$ cat src/rtl/heartbeat_pkg.sv
// -----------------------------------------------------------------------------
// heartbeat_pkg
// Shared types and constants for the heartbeat detector front end.
//   hb_state_t       : beat-qualification FSM state encoding
//   HB_*_CYCLES_24M  : default timing constants for a 24 MHz clk
//   sat_inc8         : 8-bit increment that sticks at 255
// -----------------------------------------------------------------------------
package heartbeat_pkg;

    typedef enum logic [1:0] {
        HB_ARMED    = 2'd0,
        HB_REFRACT  = 2'd1,
        HB_WAIT_LOW = 2'd2
    } hb_state_t;

    // 200 us and 200 ms at 24 MHz
    localparam int unsigned HB_DEBOUNCE_CYCLES_24M   = 4_800;
    localparam int unsigned HB_REFRACTORY_CYCLES_24M = 4_800_000;

    function automatic logic [7:0] sat_inc8(input logic [7:0] v);
        return (v == 8'hFF) ? v : v + 8'd1;
    endfunction

endpackage

$ cat src/rtl/hb_sync_debounce.sv
// -----------------------------------------------------------------------------
// hb_sync_debounce
// Synchronises the raw sense input, debounces it and flags debounced rising
// edges.
//   clk       in   system clock
//   rst_n     in   asynchronous active-low reset
//   sense_in  in   raw asynchronous sense level
//   deb_level out  debounced level
//   deb_rise  out  one-cycle registered pulse after deb_level goes 0->1
// -----------------------------------------------------------------------------
module hb_sync_debounce
    import heartbeat_pkg::*;
#(
    parameter int unsigned SYNC_STAGES     = 2,
    parameter int unsigned DEBOUNCE_CYCLES = HB_DEBOUNCE_CYCLES_24M,
    parameter int unsigned CNT_W           = 32
) (
    input  logic clk,
    input  logic rst_n,
    input  logic sense_in,
    output logic deb_level,
    output logic deb_rise
);

    localparam logic [CNT_W-1:0] DEB_LAST = CNT_W'(DEBOUNCE_CYCLES - 1);
    localparam logic [CNT_W-1:0] CNT_ONE  = CNT_W'(1);

    logic [SYNC_STAGES-1:0] sync_q, sync_d;
    logic [CNT_W-1:0]       deb_cnt_q, deb_cnt_d;
    logic                   deb_level_q, deb_level_d;
    logic                   deb_prev_q, deb_prev_d;
    logic                   deb_rise_q, deb_rise_d;
    logic                   sync_out;

    assign sync_out = sync_q[SYNC_STAGES-1];

    always_comb begin
        sync_d      = {sync_q[SYNC_STAGES-2:0], sense_in};
        deb_cnt_d   = '0;
        deb_level_d = deb_level_q;
        // deb_cnt only runs while the synchronised input disagrees with the
        // accepted level; any agreement restarts the qualification.
        if (sync_out != deb_level_q) begin
            if (deb_cnt_q == DEB_LAST) begin
                deb_level_d = ~deb_level_q;
            end else begin
                deb_cnt_d = deb_cnt_q + CNT_ONE;
            end
        end
        deb_prev_d = deb_level_q;
        deb_rise_d = deb_level_q & ~deb_prev_q;
    end

    always_ff @(posedge clk or negedge rst_n) begin
        if (!rst_n) begin
            sync_q      <= '0;
            deb_cnt_q   <= '0;
            deb_level_q <= 1'b0;
            deb_prev_q  <= 1'b0;
            deb_rise_q  <= 1'b0;
        end else begin
            sync_q      <= sync_d;
            deb_cnt_q   <= deb_cnt_d;
            deb_level_q <= deb_level_d;
            deb_prev_q  <= deb_prev_d;
            deb_rise_q  <= deb_rise_d;
        end
    end

    assign deb_level = deb_level_q;
    assign deb_rise  = deb_rise_q;

endmodule

$ cat src/rtl/heartbeat_detector.sv
// -----------------------------------------------------------------------------
// heartbeat_detector
// Turns the noisy asynchronous cardiac sense input into a clean one-cycle
// beat pulse for the pacing timer, blanking a refractory window after each
// accepted beat.
//   clk             in   system clock (24 MHz)
//   rst_n           in   asynchronous active-low reset
//   sense_in        in   raw sense signal
//   beat_pulse      out  one-cycle pulse per accepted beat
//   refractory      out  high while the refractory window is running
//   beat_count      out  accepted beats, wraps
//   reject_count    out  debounced edges ignored in refractory, saturates
// Optional (macro HB_RATE_MEASURE_EN):
//   interval_cycles out  cycles between the two most recent beats, saturating
//   interval_valid  out  pulses with beat_pulse from the second beat onward
//
// state       | meaning
// ------------+-------------------------------------------------------------
// HB_ARMED    | waiting for a debounced rising edge to accept as a beat
// HB_REFRACT  | blanking window counting down; rising edges are rejected
// HB_WAIT_LOW | window over but level still high; wait for it to drop
// -----------------------------------------------------------------------------
module heartbeat_detector
    import heartbeat_pkg::*;
#(
    parameter int unsigned SYNC_STAGES       = 2,
    parameter int unsigned DEBOUNCE_CYCLES   = HB_DEBOUNCE_CYCLES_24M,
    parameter int unsigned REFRACTORY_CYCLES = HB_REFRACTORY_CYCLES_24M,
    parameter int unsigned CNT_W             = 32
) (
    input  logic             clk,
    input  logic             rst_n,
    input  logic             sense_in,
    output logic             beat_pulse,
    output logic             refractory,
    output logic [7:0]       beat_count,
    output logic [7:0]       reject_count
`ifdef HB_RATE_MEASURE_EN
    ,
    output logic [CNT_W-1:0] interval_cycles,
    output logic             interval_valid
`endif
);

    localparam logic [CNT_W-1:0] REF_LAST = CNT_W'(REFRACTORY_CYCLES - 1);
    localparam logic [CNT_W-1:0] CNT_ONE  = CNT_W'(1);

    logic deb_level;
    logic deb_rise;

    hb_sync_debounce #(
        .SYNC_STAGES     (SYNC_STAGES),
        .DEBOUNCE_CYCLES (DEBOUNCE_CYCLES),
        .CNT_W           (CNT_W)
    ) u_sync_debounce (
        .clk       (clk),
        .rst_n     (rst_n),
        .sense_in  (sense_in),
        .deb_level (deb_level),
        .deb_rise  (deb_rise)
    );

    hb_state_t        state_q, state_d;
    logic [CNT_W-1:0] ref_cnt_q, ref_cnt_d;
    logic             beat_pulse_q, beat_pulse_d;
    logic             refractory_q, refractory_d;
    logic [7:0]       beat_cnt_q, beat_cnt_d;
    logic [7:0]       rej_cnt_q, rej_cnt_d;

    always_comb begin
        state_d      = state_q;
        ref_cnt_d    = ref_cnt_q;
        beat_pulse_d = 1'b0;
        beat_cnt_d   = beat_cnt_q;
        rej_cnt_d    = rej_cnt_q;
        case (state_q)
            HB_ARMED: begin
                if (deb_rise) begin
                    beat_pulse_d = 1'b1;
                    beat_cnt_d   = beat_cnt_q + 8'd1;
                    ref_cnt_d    = REF_LAST;
                    state_d      = HB_REFRACT;
                end
            end
            HB_REFRACT: begin
                // An edge landing on the terminal count is still blanked.
                if (deb_rise) begin
                    rej_cnt_d = sat_inc8(rej_cnt_q);
                end
                if (ref_cnt_q == '0) begin
                    state_d = deb_level ? HB_WAIT_LOW : HB_ARMED;
                end else begin
                    ref_cnt_d = ref_cnt_q - CNT_ONE;
                end
            end
            HB_WAIT_LOW: begin
                if (!deb_level) begin
                    state_d = HB_ARMED;
                end
            end
            default: begin
                state_d = HB_ARMED;
            end
        endcase
        // Registered from the current state, so it trails the beat pulse by
        // one cycle and covers exactly REFRACTORY_CYCLES cycles.
        refractory_d = (state_q == HB_REFRACT);
    end

    always_ff @(posedge clk or negedge rst_n) begin
        if (!rst_n) begin
            state_q      <= HB_ARMED;
            ref_cnt_q    <= '0;
            beat_pulse_q <= 1'b0;
            refractory_q <= 1'b0;
            beat_cnt_q   <= '0;
            rej_cnt_q    <= '0;
        end else begin
            state_q      <= state_d;
            ref_cnt_q    <= ref_cnt_d;
            beat_pulse_q <= beat_pulse_d;
            refractory_q <= refractory_d;
            beat_cnt_q   <= beat_cnt_d;
            rej_cnt_q    <= rej_cnt_d;
        end
    end

    assign beat_pulse   = beat_pulse_q;
    assign refractory   = refractory_q;
    assign beat_count   = beat_cnt_q;
    assign reject_count = rej_cnt_q;

`ifdef HB_RATE_MEASURE_EN
    logic [CNT_W-1:0] int_cnt_q, int_cnt_d;
    logic [CNT_W-1:0] interval_q, interval_d;
    logic             int_valid_q, int_valid_d;
    logic             seen_beat_q, seen_beat_d;

    always_comb begin
        int_cnt_d   = (&int_cnt_q) ? int_cnt_q : int_cnt_q + CNT_ONE;
        interval_d  = interval_q;
        int_valid_d = 1'b0;
        seen_beat_d = seen_beat_q;
        if (beat_pulse_d) begin
            // The cycle of the accepted beat counts as 1 of the new interval.
            int_cnt_d   = CNT_ONE;
            seen_beat_d = 1'b1;
            int_valid_d = seen_beat_q;
            if (seen_beat_q) begin
                interval_d = int_cnt_q;
            end
        end
    end

    always_ff @(posedge clk or negedge rst_n) begin
        if (!rst_n) begin
            int_cnt_q   <= '0;
            interval_q  <= '0;
            int_valid_q <= 1'b0;
            seen_beat_q <= 1'b0;
        end else begin
            int_cnt_q   <= int_cnt_d;
            interval_q  <= interval_d;
            int_valid_q <= int_valid_d;
            seen_beat_q <= seen_beat_d;
        end
    end

    assign interval_cycles = interval_q;
    assign interval_valid  = int_valid_q;
`endif

endmodule

$ cat config.mk
export PLATFORM = asap7
export DESIGN_NAME = heartbeat_detector
export DESIGN_NICKNAME = d
export VERILOG_FILES = /design/src/rtl/heartbeat_pkg.sv /design/src/rtl/hb_sync_debounce.sv /design/src/rtl/heartbeat_detector.sv
export SDC_FILE = /design/constraint.sdc
export NUM_CORES = 1
export LEC_CHECK = 0
export BUFFER_PORTS_ARGS = -buffer_cell BUFx2_ASAP7_75t_R
export CAP_MARGIN = 20
export CORE_MARGIN = 1.5
export CORE_UTILIZATION = 45
export CORNER = TC
export CTS_BUF_LIST = BUFx16f_ASAP7_75t_R
export CTS_CLUSTER_DIAMETER = 15
export DETAILED_ROUTE_END_ITERATION = 8
export SLEW_MARGIN = 20
export SYNTH_ARGS = -nofsm -noshare
export SYNTH_HDL_FRONTEND = slang
export SYNTH_SLANG_ARGS = --single-unit
export TNS_END_PERCENT = 50
$ cat constraint.sdc
# times in ps, capacitances in fF
create_clock -name clk -period 670 [get_ports clk]
set_clock_uncertainty 15 [all_clocks]
set_input_delay 134 -clock clk [delete_from_list [all_inputs] [get_ports clk]]
set_output_delay 134 -clock clk [all_outputs]
set_load 2 [all_outputs]
==> results of run 1 <==
power by group through the flow:
| stage | sequential, mW | clock (mW) | combinational [mW] |
|---|---|---|---|
| 5_1_grt | 0.0877 | 0.172 | 0.0108 |
| 2_1_floorplan | 0.0895 | 0 | 0.00617 |
| 6_report | 0.0878 | 0.165 | 0.00980 |
| 4_1_cts | 0.0878 | 0.167 | 0.00977 |
| 3_3_place_gp | 0.0896 | 0 | 0.00964 |
| 3_5_place_dp | 0.0896 | 0 | 0.00975 |
worst reg2reg max path, stage by stage, from the launching register on:
cell	delay (ps)
DFFASRHQNx1	67
INVx1	42
NAND2x1	99
INVx1	126
NAND2x1	49
AND2x2	29
AO21x1	18
per-layer routing:
metal | vias up | track usage (%)
M6 | 0 | 0
M4 | 17 | 1.584
M7 | - | 0
M2 | 2859 | 17.52
M5 | 0 | 1.741
M1 | 1799 | -
M3 | 264 | 12.58
cells by family (layout without fill, tap and decap cells):
family | count (synthesis) | after routing | synth area share (%)
flip-flops | 89 | 89 | 47.96
AO/OA/AOI/OAI | 98 | 98 | 16.27
XOR/XNOR | 15 | 15 | 3.420
buffers and inverters | 68 | 87 | 5.326
AND/OR/NAND/NOR | 197 | 197 | 26.96
other | 1 | 89 | 0.06218
state kept, by name (all words and copies together), names as in the netlist:
name and cells:
beat_pulse 1, u_sync_debounce.sync_q 2, u_sync_debounce.deb_cnt_q 32, refractory 1, state_q 2, ref_cnt_q 32
u_sync_debounce.deb_prev_q 1, reject_count 8, u_sync_debounce.deb_rise 1, u_sync_debounce.deb_level 1, beat_count 8
metrics by stage:
stage | instances | hold WS (ps) | util (%) | power, mW
floorplan | 556 | 31.63 | - | 0.09565
global placement | 649 | 36.43 | 50.71 | 0.09919
detailed placement | 649 | 35.14 | 50.71 | 0.09935
CTS | 665 | 35.01 | 53.12 | 0.2642
global route | 665 | 37.43 | 53.12 | 0.2710
finish | 665 | 36.13 | 53.12 | 0.2625
area by class of cell:
class                   count  area (um^2)  area share, %
clock buffers               9        2.887          3.586
clock inverters             7       0.7727         0.9598
inverters                  50        2.216          2.753
multi-input cells         310        32.82          40.76
flip-flops and latches     89        33.74          41.91
well taps                  90        2.624          3.260
tie cells                  89        3.893          4.835
repair buffers             21        1.560          1.938
Yosys cell counts, drive strengths merged:
| cell type | n | area (um^2) |
|---|---|---|
| AO32 | 9 | 1.050 |
| OR5 | 8 | 0.9331 |
| AND3 | 39 | 3.441 |
| AOI211 | 2 | 0.3499 |
| OR3 | 27 | 2.362 |
| OAI21 | 21 | 2.449 |
| XOR2 | 2 | 0.3208 |
| OAI22 | 6 | 0.8748 |
| OA21 | 13 | 1.327 |
| OR4 | 15 | 1.545 |
| AO211 | 1 | 0.2333 |
| BUF | 18 | 1.531 |
| OR2 | 11 | 0.9623 |
| NOR3 | 1 | 0.1604 |
| AO31 | 1 | 0.2333 |
| AO21 | 16 | 1.400 |
| AO221 | 2 | 0.2916 |
| AOI21 | 21 | 2.449 |
| OA22 | 1 | 0.1458 |
| XNOR2 | 13 | 2.085 |
| NAND2 | 28 | 2.449 |
| DFFASRHQN | 89 | 33.74 |
| OA211 | 2 | 0.2333 |
| AND2 | 18 | 1.633 |
| INV | 50 | 2.216 |
| AND4 | 28 | 2.858 |
| AOI22 | 1 | 0.1458 |
| NAND3 | 6 | 0.9623 |
| NOR2 | 7 | 0.6124 |
| AND5 | 9 | 1.050 |
| TIEHI | 1 | 0.04374 |
| AO22 | 2 | 0.2624 |
path summary, 6_finish.rpt:
| kind | to | cells after the start |
|---|---|---|
| worst max-delay path | ref_cnt_q[12] | 6 |
| max in group asynchronous | ref_cnt_q[6] | 2 |
| worst max register to register | ref_cnt_q[12] | 6 |
| worst min-delay path | u_sync_debounce.sync_q[1] | 1 |
| worst min register to register | u_sync_debounce.sync_q[1] | 1 |
| min in group asynchronous | beat_count[4] | 1 |
cell usage in the layout, fill, tap and decap left out, types with 3 or more instances in the layout:
cell type,instances
AND2x2,17
AND3x1,37
AND4x1,28
AND5x1,9
AO21x1,16
AO32x1,9
AOI21x1,21
BUFx16f,9
BUFx2,19
DFFASRHQNx1,89
INVx1,50
INVx3,3
NAND2x1,28
NAND3x1,6
NOR2x1,7
OA21x2,13
OAI21x1,21
OAI22x1,6
OR2x2,11
OR3x1,27
OR4x1,14
OR5x1,8
TIEHIx1,89
XNOR2x2,13
==> impl_metrics.csv, run 1 <==
group,metric,value,unit
drt,final_antenna_net_count,0,
power,powerDensity,3260,mW/mm^2
timing,worst_pin_slew,190.1,ps
clock_network,cts_setup_buffers,0,
placement,dpl.hpwl,956.1,um
power,intPower,0.1854,mW
floorplanning,die_w,15.50,um
floorplanning,dieArea,240.3,um^2
finish,finalInstanceArea,80.51,um^2
setup_path,startpoint,"state_q[0]",
finish,nets,573,
finish,area_delta_synth_final,14.44,%
global_routing,grt_usage,6.828,%
power,leakagePower,64.74,nW
run_status,outcome,"complete, no violations",
timing,fmax,2158,MHz
setup_path,crit_type,"register to register",
drt,drt_first_pass_iters,4,
finish,drive_above_1_share,17.74,%
drt,routed-wl-m3,629,um
power,power_frac_clock,62.8,%
clock_network,cts_htree_levels,3,
drt,post_drt_via_cell_ratio,7.427,
clock_network,clkTransAtPathRegs,12,ps
drt,wl_per_cell,2.018,um
global_routing,grt_max_degree,47,
clock_network,numClockSinks,89,
setup_path,rrSetupSlack,207,ps
timing,finalSetupTns,0,ps
logic_synthesis,ys_ff_latch,89,
setup_path,crit_buf_inv,2,
power,power_switching,0.07702,mW
global_routing,grt-ovfl-total,0,
logic_synthesis,synth_warnings,1,
clock_network,cts_root_buf,"BUFx16f",
setup_path,r2r_start,"state_q[0]",
logic_synthesis,ys_seq_area_share,47.96,%
min_path,hold_class,"register to register",
floorplanning,die_h,15.50,um
power,comb_power_share,3.7,%
power,ir_drop,1.238,mV
placement,portBuffers,20,
logic_synthesis,yosysUniqueCellTypes,38,
timing,max_slew_margin,40.60,%
timing,slew_violations,0,
clock_network,clockBufferDepth,2,
drt,wl_m4,97,um
setup_path,cp-end-kind,"register",
setup_path,crit_family,"simple AND/OR/NAND/NOR gates",
timing,rsz0062_at_grt,"false",
timing,finalHoldViolCount,0,
setup_path,cp.arrival,477,ps
timing,fin_crit_sh,69.16,%
timing,setup_viol,0,
placement,placed_area,76.85,um^2
global_routing,grt_pass1_vias,4370,
power,p_sw_share,29.35,%
floorplanning,rows,45,
logic_synthesis,synthCells,468,
floorplanning,core-area,151.6,um^2
timing,period_needed,463.4,ps
clock_network,clock_latency,49,ps
power,power_frac_seq,33.5,%
global_routing,grt_pass1_wl,2.175,mm
clock_network,numCtsBuffers,9,
setup_path,required,684,ps
drt,m2_length,596,um
finish,insertedDiodeCount,0,
logic_synthesis,syn_area,70.35,um^2
timing,timing.final.ws_setup,206.6,ps
drt,top_layer_used,"M5",
drt,num_vias,4939,
placement,gp_congestion,0.5619,
setup_path,startpoint_type,"register",
setup_path,cp_max_fo,19,
setup_path,cp_slowest_cell,"INVx1",
clock_network,ctsHoldBuffers,0,
setup_path,worstPathCellList,"INVx1 > NAND2x1 > INVx1 > NAND2x1 > AND2x2 > AO21x1",
drt,drt_iter0_markers,151,
clock_network,cts_tree,"done",
clock_network,cts-resized-gates,0,
min_path,min_from,"u_sync_debounce.sync_q[0]",
drt,drc,0,
flow_run,maxCapViolCount,0,
setup_path,cpPeakStageDelay,118,ps
finish,n_fill_cell,805,
floorplanning,start_util,46.42,%
logic_synthesis,syn_area_per_cell,0.1503,um^2
floorplanning,ioPinCount,21,
placement,pre_cts_ws,217.1,ps
drt,wirelength,1.342,mm
No activity file was read; power rests on OpenSTA's default activity.
==> run 2, diff against run 1 <==
--- a/config.mk
+++ b/config.mk
@@ -5,6 +5,7 @@
 export SDC_FILE = /design/constraint.sdc
 export NUM_CORES = 1
 export LEC_CHECK = 0
+export ABC_AREA = 1
 export BUFFER_PORTS_ARGS = -buffer_cell BUFx2_ASAP7_75t_R
 export CAP_MARGIN = 20
 export CORE_MARGIN = 1.5
==> constraint.sdc (replaced) <==
# times in ps, capacitances in fF
create_clock -name clk -period 460 [get_ports clk]
set_clock_uncertainty 15 [all_clocks]
set_input_delay 92 -clock clk [delete_from_list [all_inputs] [get_ports clk]]
set_output_delay 92 -clock clk [all_outputs]
set_load 2 [all_outputs]
==> run 2 against run 1 <==
- first-iteration DRC count shrank 46%
- setup slack lost 130 ps
- hold slack lost 5.2 ps
- final area grew 23%
- fmax grew 21%
- critical endpoint is now ref_cnt_q[0]
==> impl_metrics.csv, run 2 <==
group,metric,value,unit
run_status,outcome,"complete, no violations",
finish,nets,785,
clock_network,numClockSinks,89,
timing,worst_pin_slew,188.0,ps
finish,instances_no_fill,889,
clock_network,cts-resized-gates,0,
timing,finalSetupTns,0,ps
timing,fmax,2604,MHz
clock_network,cts_htree_levels,3,
placement,dpl.hpwl,1.185,mm
setup_path,cp.arrival,398,ps
clock_network,clkTransAtPathRegs,13,ps
clock_network,clockBufferDepth,2,
logic_synthesis,synth_most_common_cell,"NAND2x1",
floorplanning,start_util,45.57,%
drt,post_drt_via_cell_ratio,6.327,
min_path,min_path_cells,1,
global_routing,grt_max_degree,56,
global_routing,grt_usage,6.933,%
floorplanning,die_w,16.91,um
drt,drt_iter0_markers,81,
floorplanning,dieArea,286.0,um^2
logic_synthesis,ys_seq_area_share,38.74,%
finish,insertedDiodeCount,0,
logic_synthesis,syn_area,87.09,um^2
drt,drc,0,
floorplanning,rows,51,
min_path,hold_class,"input port to register",
setup_path,crit_type,"register to register",
finish,final_common_cell,"NAND2x1",
floorplanning,ioPinCount,21,
logic_synthesis,syn_area_per_cell,0.1302,um^2
placement,dp.cells,873,
drt,wl_m4,52,um
timing,max_slew_margin,41.26,%
clock_network,ctsHoldBuffers,0,
clock_network,clock_latency,49,ps
power,ir_drop,2.052,mV
setup_path,cp-end-kind,"register",
logic_synthesis,synth_ff_type,"DFFASRHQNx1",
setup_path,cp_max_fo,7,
clock_network,cts_tree,"done",
logic_synthesis,yosysTopAreaCell,"DFFASRHQNx1",
drt,final_antenna_net_count,0,
logic_synthesis,yosysUniqueCellTypes,28,
drt,routed-wl-m3,874,um
timing,finalHoldViolCount,0,
global_routing,grt_pass1_vias,5510,
timing,setup_viol,0,
logic_synthesis,synth.top_cell.area_share,38.74,%
placement,portBuffers,20,
timing,fin_crit_sh,83.48,%
setup_path,r2r_cells,9,
timing,period_needed,384.0,ps
clock_network,cts_root_buf,"BUFx16f",
drt,num_vias,5625,
logic_synthesis,synth_warnings,1,
floorplanning,die_h,16.91,um
flow_run,maxCapViolCount,0,
timing,rsz0062_at_grt,"false",
global_routing,grt-ovfl-total,0,
setup_path,required,474,ps
power,powerDensity,3894,mW/mm^2
power,leakagePower,77.65,nW
finish,area_delta_synth_final,13.33,%
finish,n_fill_cell,1063,
drt,m2_length,588,um
clock_network,numCtsBuffers,9,
clock_network,cts_setup_buffers,0,
drt,wl_per_cell,1.750,um
drt,wirelength,1.556,mm
finish,drive_above_1_share,14.49,%
logic_synthesis,synthTopCellsByArea,"DFFASRHQNx1 39%, NAND2x1 12%, NOR2x1 10%",
logic_synthesis,async_reset_ff_share,100.0,%
global_routing,grt_pass1_wl,2.586,mm
finish,top_regs,"ref_cnt_q: 32 flops, u_sync_debounce.deb_cnt_q: 32 flops",
drt,drt_first_pass_iters,3,
logic_synthesis,ys_ff_latch,89,
power,power,0.3843,mW
finish,mostFrequentLayoutCells,"116 x NAND2x1, 102 x NOR2x1, 95 x INVx1, 89 x DFFASRHQNx1, 89 x TIEHIx1",
setup_path,startpoint_type,"register",
floorplanning,core-area,191.1,um^2
timing,slew_violations,0,
placement,gp_congestion,0.5564,
logic_synthesis,netlist_top_cells_count,"116 x NAND2x1, 102 x NOR2x1, 95 x INVx1",
logic_synthesis,synthCells,669,
## run 2: cell types whose count changed after synthesis, moves of 11 or more
cell and change:
AND2x2 +18, XOR2x2 +17, NAND2x1 +88, NOR3x1 +11, INVx1 +46, OR3x1 -25, XNOR2x2 -12, NOR2x1 +95
AOI21x1 +24, AND4x1 -22
## run 2: per-stage QoR
stage | area (um^2) | setup WS, ps | util, % | hold slack, ps
after detailed placement | 95.05 | 83.20 | 49.74 | 32.77
after floorplan | 90.94 | 136.3 | - | 31.63
after CTS | 98.69 | 78.81 | 51.64 | 27.80
after global routing | 98.69 | 62.98 | 51.64 | 28.13
after global placement | 95.05 | 85.75 | 49.74 | 32.70
final | 98.69 | 75.98 | 51.64 | 30.93
## run 2: worst paths after layout
check	start	end	slack, ps
max	ref_cnt_q[3]	ref_cnt_q[0]	76
min	sense_in	u_sync_debounce.sync_q[0]	31
max reg2reg	ref_cnt_q[3]	ref_cnt_q[0]	76
min reg2reg	u_sync_debounce.sync_q[0]	u_sync_debounce.sync_q[1]	32
max in group asynchronous	rst_n	u_sync_debounce.deb_cnt_q[25]	267
min in group asynchronous	rst_n	ref_cnt_q[15]	54
## run 2: cell type report
type | count | area [um^2] | area share, %
tie cells | 89 | 3.893 | 3.944
multi-input cells | 471 | 48.00 | 48.63
clock buffers | 9 | 2.887 | 2.925
well taps | 102 | 2.974 | 3.014
repair buffers | 26 | 2.172 | 2.201
flip-flops and latches | 89 | 33.74 | 34.19
clock inverters | 7 | 0.7582 | 0.7682
inverters | 96 | 4.272 | 4.329
## run 2: worst max-delay path, cell delays in order (launching register included)
cell and delay [ps]:
DFFASRHQNx1 78, NAND2x1 29, NOR2x2 25, NAND2x2 35, NOR2x2 33, NAND2x1 23, AOI21x1 38, BUFx3 45
NAND2x1 14, AND2x2 23
## run 2: metal layers
layer  global-route usage (%)  share of wire (%)
M2                      14.46                 38
M3                      15.74                 56
M4                      1.087                3.3
M5                      2.045                2.6
M6                          0                  0
M7                          0                  0
## run 2: logic make-up after synthesis
| logic type | share of synthesized area (%) |
|---|---|
| AO/OA/AOI/OAI | 14.52 |
| other | 0.05023 |
| AND/OR/NAND/NOR | 36.92 |
| XOR/XNOR | 3.683 |
| buffers and inverters | 6.094 |
| flip-flops | 38.74 |
## run 2: power by group
part	total, mW	switching [mW]	internal, mW
registers	0.127	0.000726	0.127
clock network	0.241	0.100	0.140
logic	0.0160	0.0133	0.00266
total	0.384	0.114	0.270
==> run 3, diff against run 2 <==
==> constraint.sdc (replaced) <==
# times in ps, capacitances in fF
create_clock -name clk -period 372 [get_ports clk]
set_clock_uncertainty 15 [all_clocks]
set_input_delay 74.4 -clock clk [delete_from_list [all_inputs] [get_ports clk]]
set_output_delay 74.4 -clock clk [all_outputs]
set_load 2 [all_outputs]
==> run 3 against run 2 <==
- sequential cell count is the same
- sequential power increased by 24%
- via count is 1.0% higher
- register-to-register slack got worse by 45 ps
- critical path type unchanged
- largest power group unchanged
==> impl_metrics.csv, run 3 (synthesis gave the netlist of run 2 again) <==
group,metric,value,unit
finish,multi_input_area,48.00,um^2
clock_network,clockBufferDepth,2,
finish,drive_above_1_share,16.08,%
timing,finalSetupTns,0,ps
setup_path,crit_family,"simple AND/OR/NAND/NOR gates",
placement,dpl.hpwl,1.241,mm
placement,pre_cts_ws,36.57,ps
setup_path,cpPeakStageDelay,70,ps
finish,area_delta_synth_final,14.57,%
finish,utilization,52.21,%
min_path,hold_class,"input port to register",
global_routing,grt_usage,7.188,%
power,powerDensity,4770,mW/mm^2
drt,wirelength,1.614,mm
clock_network,cts-resized-gates,0,
timing,slew_violations,0,
clock_network,cts_htree_levels,3,
clock_network,numClockSinks,89,
floorplanning,ioPinCount,21,
setup_path,startpoint_type,"register",
drt,drt_first_pass_iters,4,
power,power,0.4759,mW
timing,setup_viol,0,
floorplanning,core-area,191.1,um^2
clock_network,ctsHoldBuffers,0,
run_status,outcome,"complete, no violations",
global_routing,grt_pass1_vias,5469,
timing,fin_crit_sh,91.70,%
clock_network,numCtsBuffers,9,
setup_path,cp_max_fo,30,
setup_path,required,387,ps
timing,max_slew_margin,45.50,%
finish,top_regs,"ref_cnt_q: 32 flops, u_sync_debounce.deb_cnt_q: 32 flops",
drt,drt_iter0_markers,119,
setup_path,cp_slowest_cell,"DFFASRHQNx1",
clock_network,clock_latency,50,ps
setup_path,worstPathCellList,"NAND2x1 > NOR2x1 > NAND2x1 > NOR2x2 > NAND2x1 > AOI21x1 > BUFx6f > NAND2x1 > AND2x2",
power,ir_drop,2.247,mV
clock_network,clkTransAtPathRegs,12,ps
timing,worst_pin_slew,174.4,ps
clock_network,cts_tree,"done",
floorplanning,rows,51,
floorplanning,die_w,16.91,um
finish,final_common_cell,"NAND2x1",
timing,rsz0062_at_grt,"false",
global_routing,grt-ovfl-total,0,
drt,post_drt_via_cell_ratio,6.288,
drt,drc,0,
drt,final_antenna_net_count,0,
flow_run,maxCapViolCount,0,
finish,n_fill_cell,1016,
power,leakagePower,80.60,nW
timing,fmax,2931,MHz
timing,period_needed,341.1,ps
setup_path,cp.arrival,356,ps
floorplanning,start_util,45.57,%
finish,mostFrequentLayoutCells,"116 x NAND2x1, 102 x NOR2x1, 95 x INVx1, 89 x DFFASRHQNx1, 89 x TIEHIx1",
finish,nets,800,
placement,portBuffers,20,
clock_network,cts_setup_buffers,0,
setup_path,crit_type,"register to register",
floorplanning,die_h,16.91,um
setup_path,cpMostUsedCell,"NAND2x1",
placement,gp_congestion,0.5513,
drt,wl_per_cell,1.785,um
drt,num_vias,5684,
global_routing,grt_pass1_wl,2.657,mm
setup_path,rrSetupSlack,31,ps
clock_network,cts_root_buf,"BUFx16f",
timing,finalHoldViolCount,0,
timing,timing.final.ws_setup,30.87,ps
finish,regArea,33.74,um^2
floorplanning,dieArea,286.0,um^2
setup_path,crit_buf_inv,1,
finish,insertedDiodeCount,0,
global_routing,grt_max_degree,51,
setup_path,cp-end-kind,"register",
run 3: cell count changes in the layout (fill, tap and decap cells not counted):
cell,previous run,this run
BUFx3,5,20
INVx4,1,3
BUFx10,1,0
BUFx6f,1,2
CKINVDCx5p33,1,0
INVx2,3,2
INVx3,1,0
INVx5,1,2
run 3: cell type report:
type | count | share of cell area [%]
clock buffer | 9 | 2.893
timing repair buffer | 41 | 3.434
clock inverter | 7 | 0.5845
multi-input combinational | 471 | 48.11
tap | 102 | 2.981
sequential | 89 | 33.82
inverter | 96 | 4.282
tie | 89 | 3.902
run 3: final timing paths:
path	startpoint	end	depth (start not counted)
setup / recovery	ref_cnt_q[14]	ref_cnt_q[0]	9
hold / removal	sense_in	u_sync_debounce.sync_q[0]	1
setup reg to reg	ref_cnt_q[14]	ref_cnt_q[0]	9
hold reg to reg	u_sync_debounce.sync_q[0]	u_sync_debounce.sync_q[1]	1
max in group asynchronous	rst_n	reject_count[6]	2
min in group asynchronous	rst_n	ref_cnt_q[21]	1
run 3: metrics by stage:
stage	cell area, um^2	hold slack (ps)	instances
after global placement	96.30	32.25	888
after floorplan	90.94	31.63	757
after CTS	99.77	9.834	904
final	99.77	13.19	904
after global routing	99.77	11.25	904
after detailed placement	96.30	32.14	888
run 3: metal layers:
layer / vias up / share of wire, % / global-route usage, % / routed length, um
M1: 2281 / - / - / -
M2: 3206 / 38 / 15.04 / 610
M3: 166 / 56 / 16.46 / 900
M4: 31 / 4.0 / 1.004 / 64
M5: 0 / 2.4 / 2.002 / 39
M6: 0 / 0 / 0 / 0
M7: - / 0 / 0 / 0
run 3: where the power goes:
group / total, mW / switching [mW] / internal [mW]
Clock: 0.298 / 0.124 / 0.174
Combinational: 0.0201 / 0.0167 / 0.00336
Sequential: 0.157 / 0.000872 / 0.157
Total: 0.476 / 0.142 / 0.334
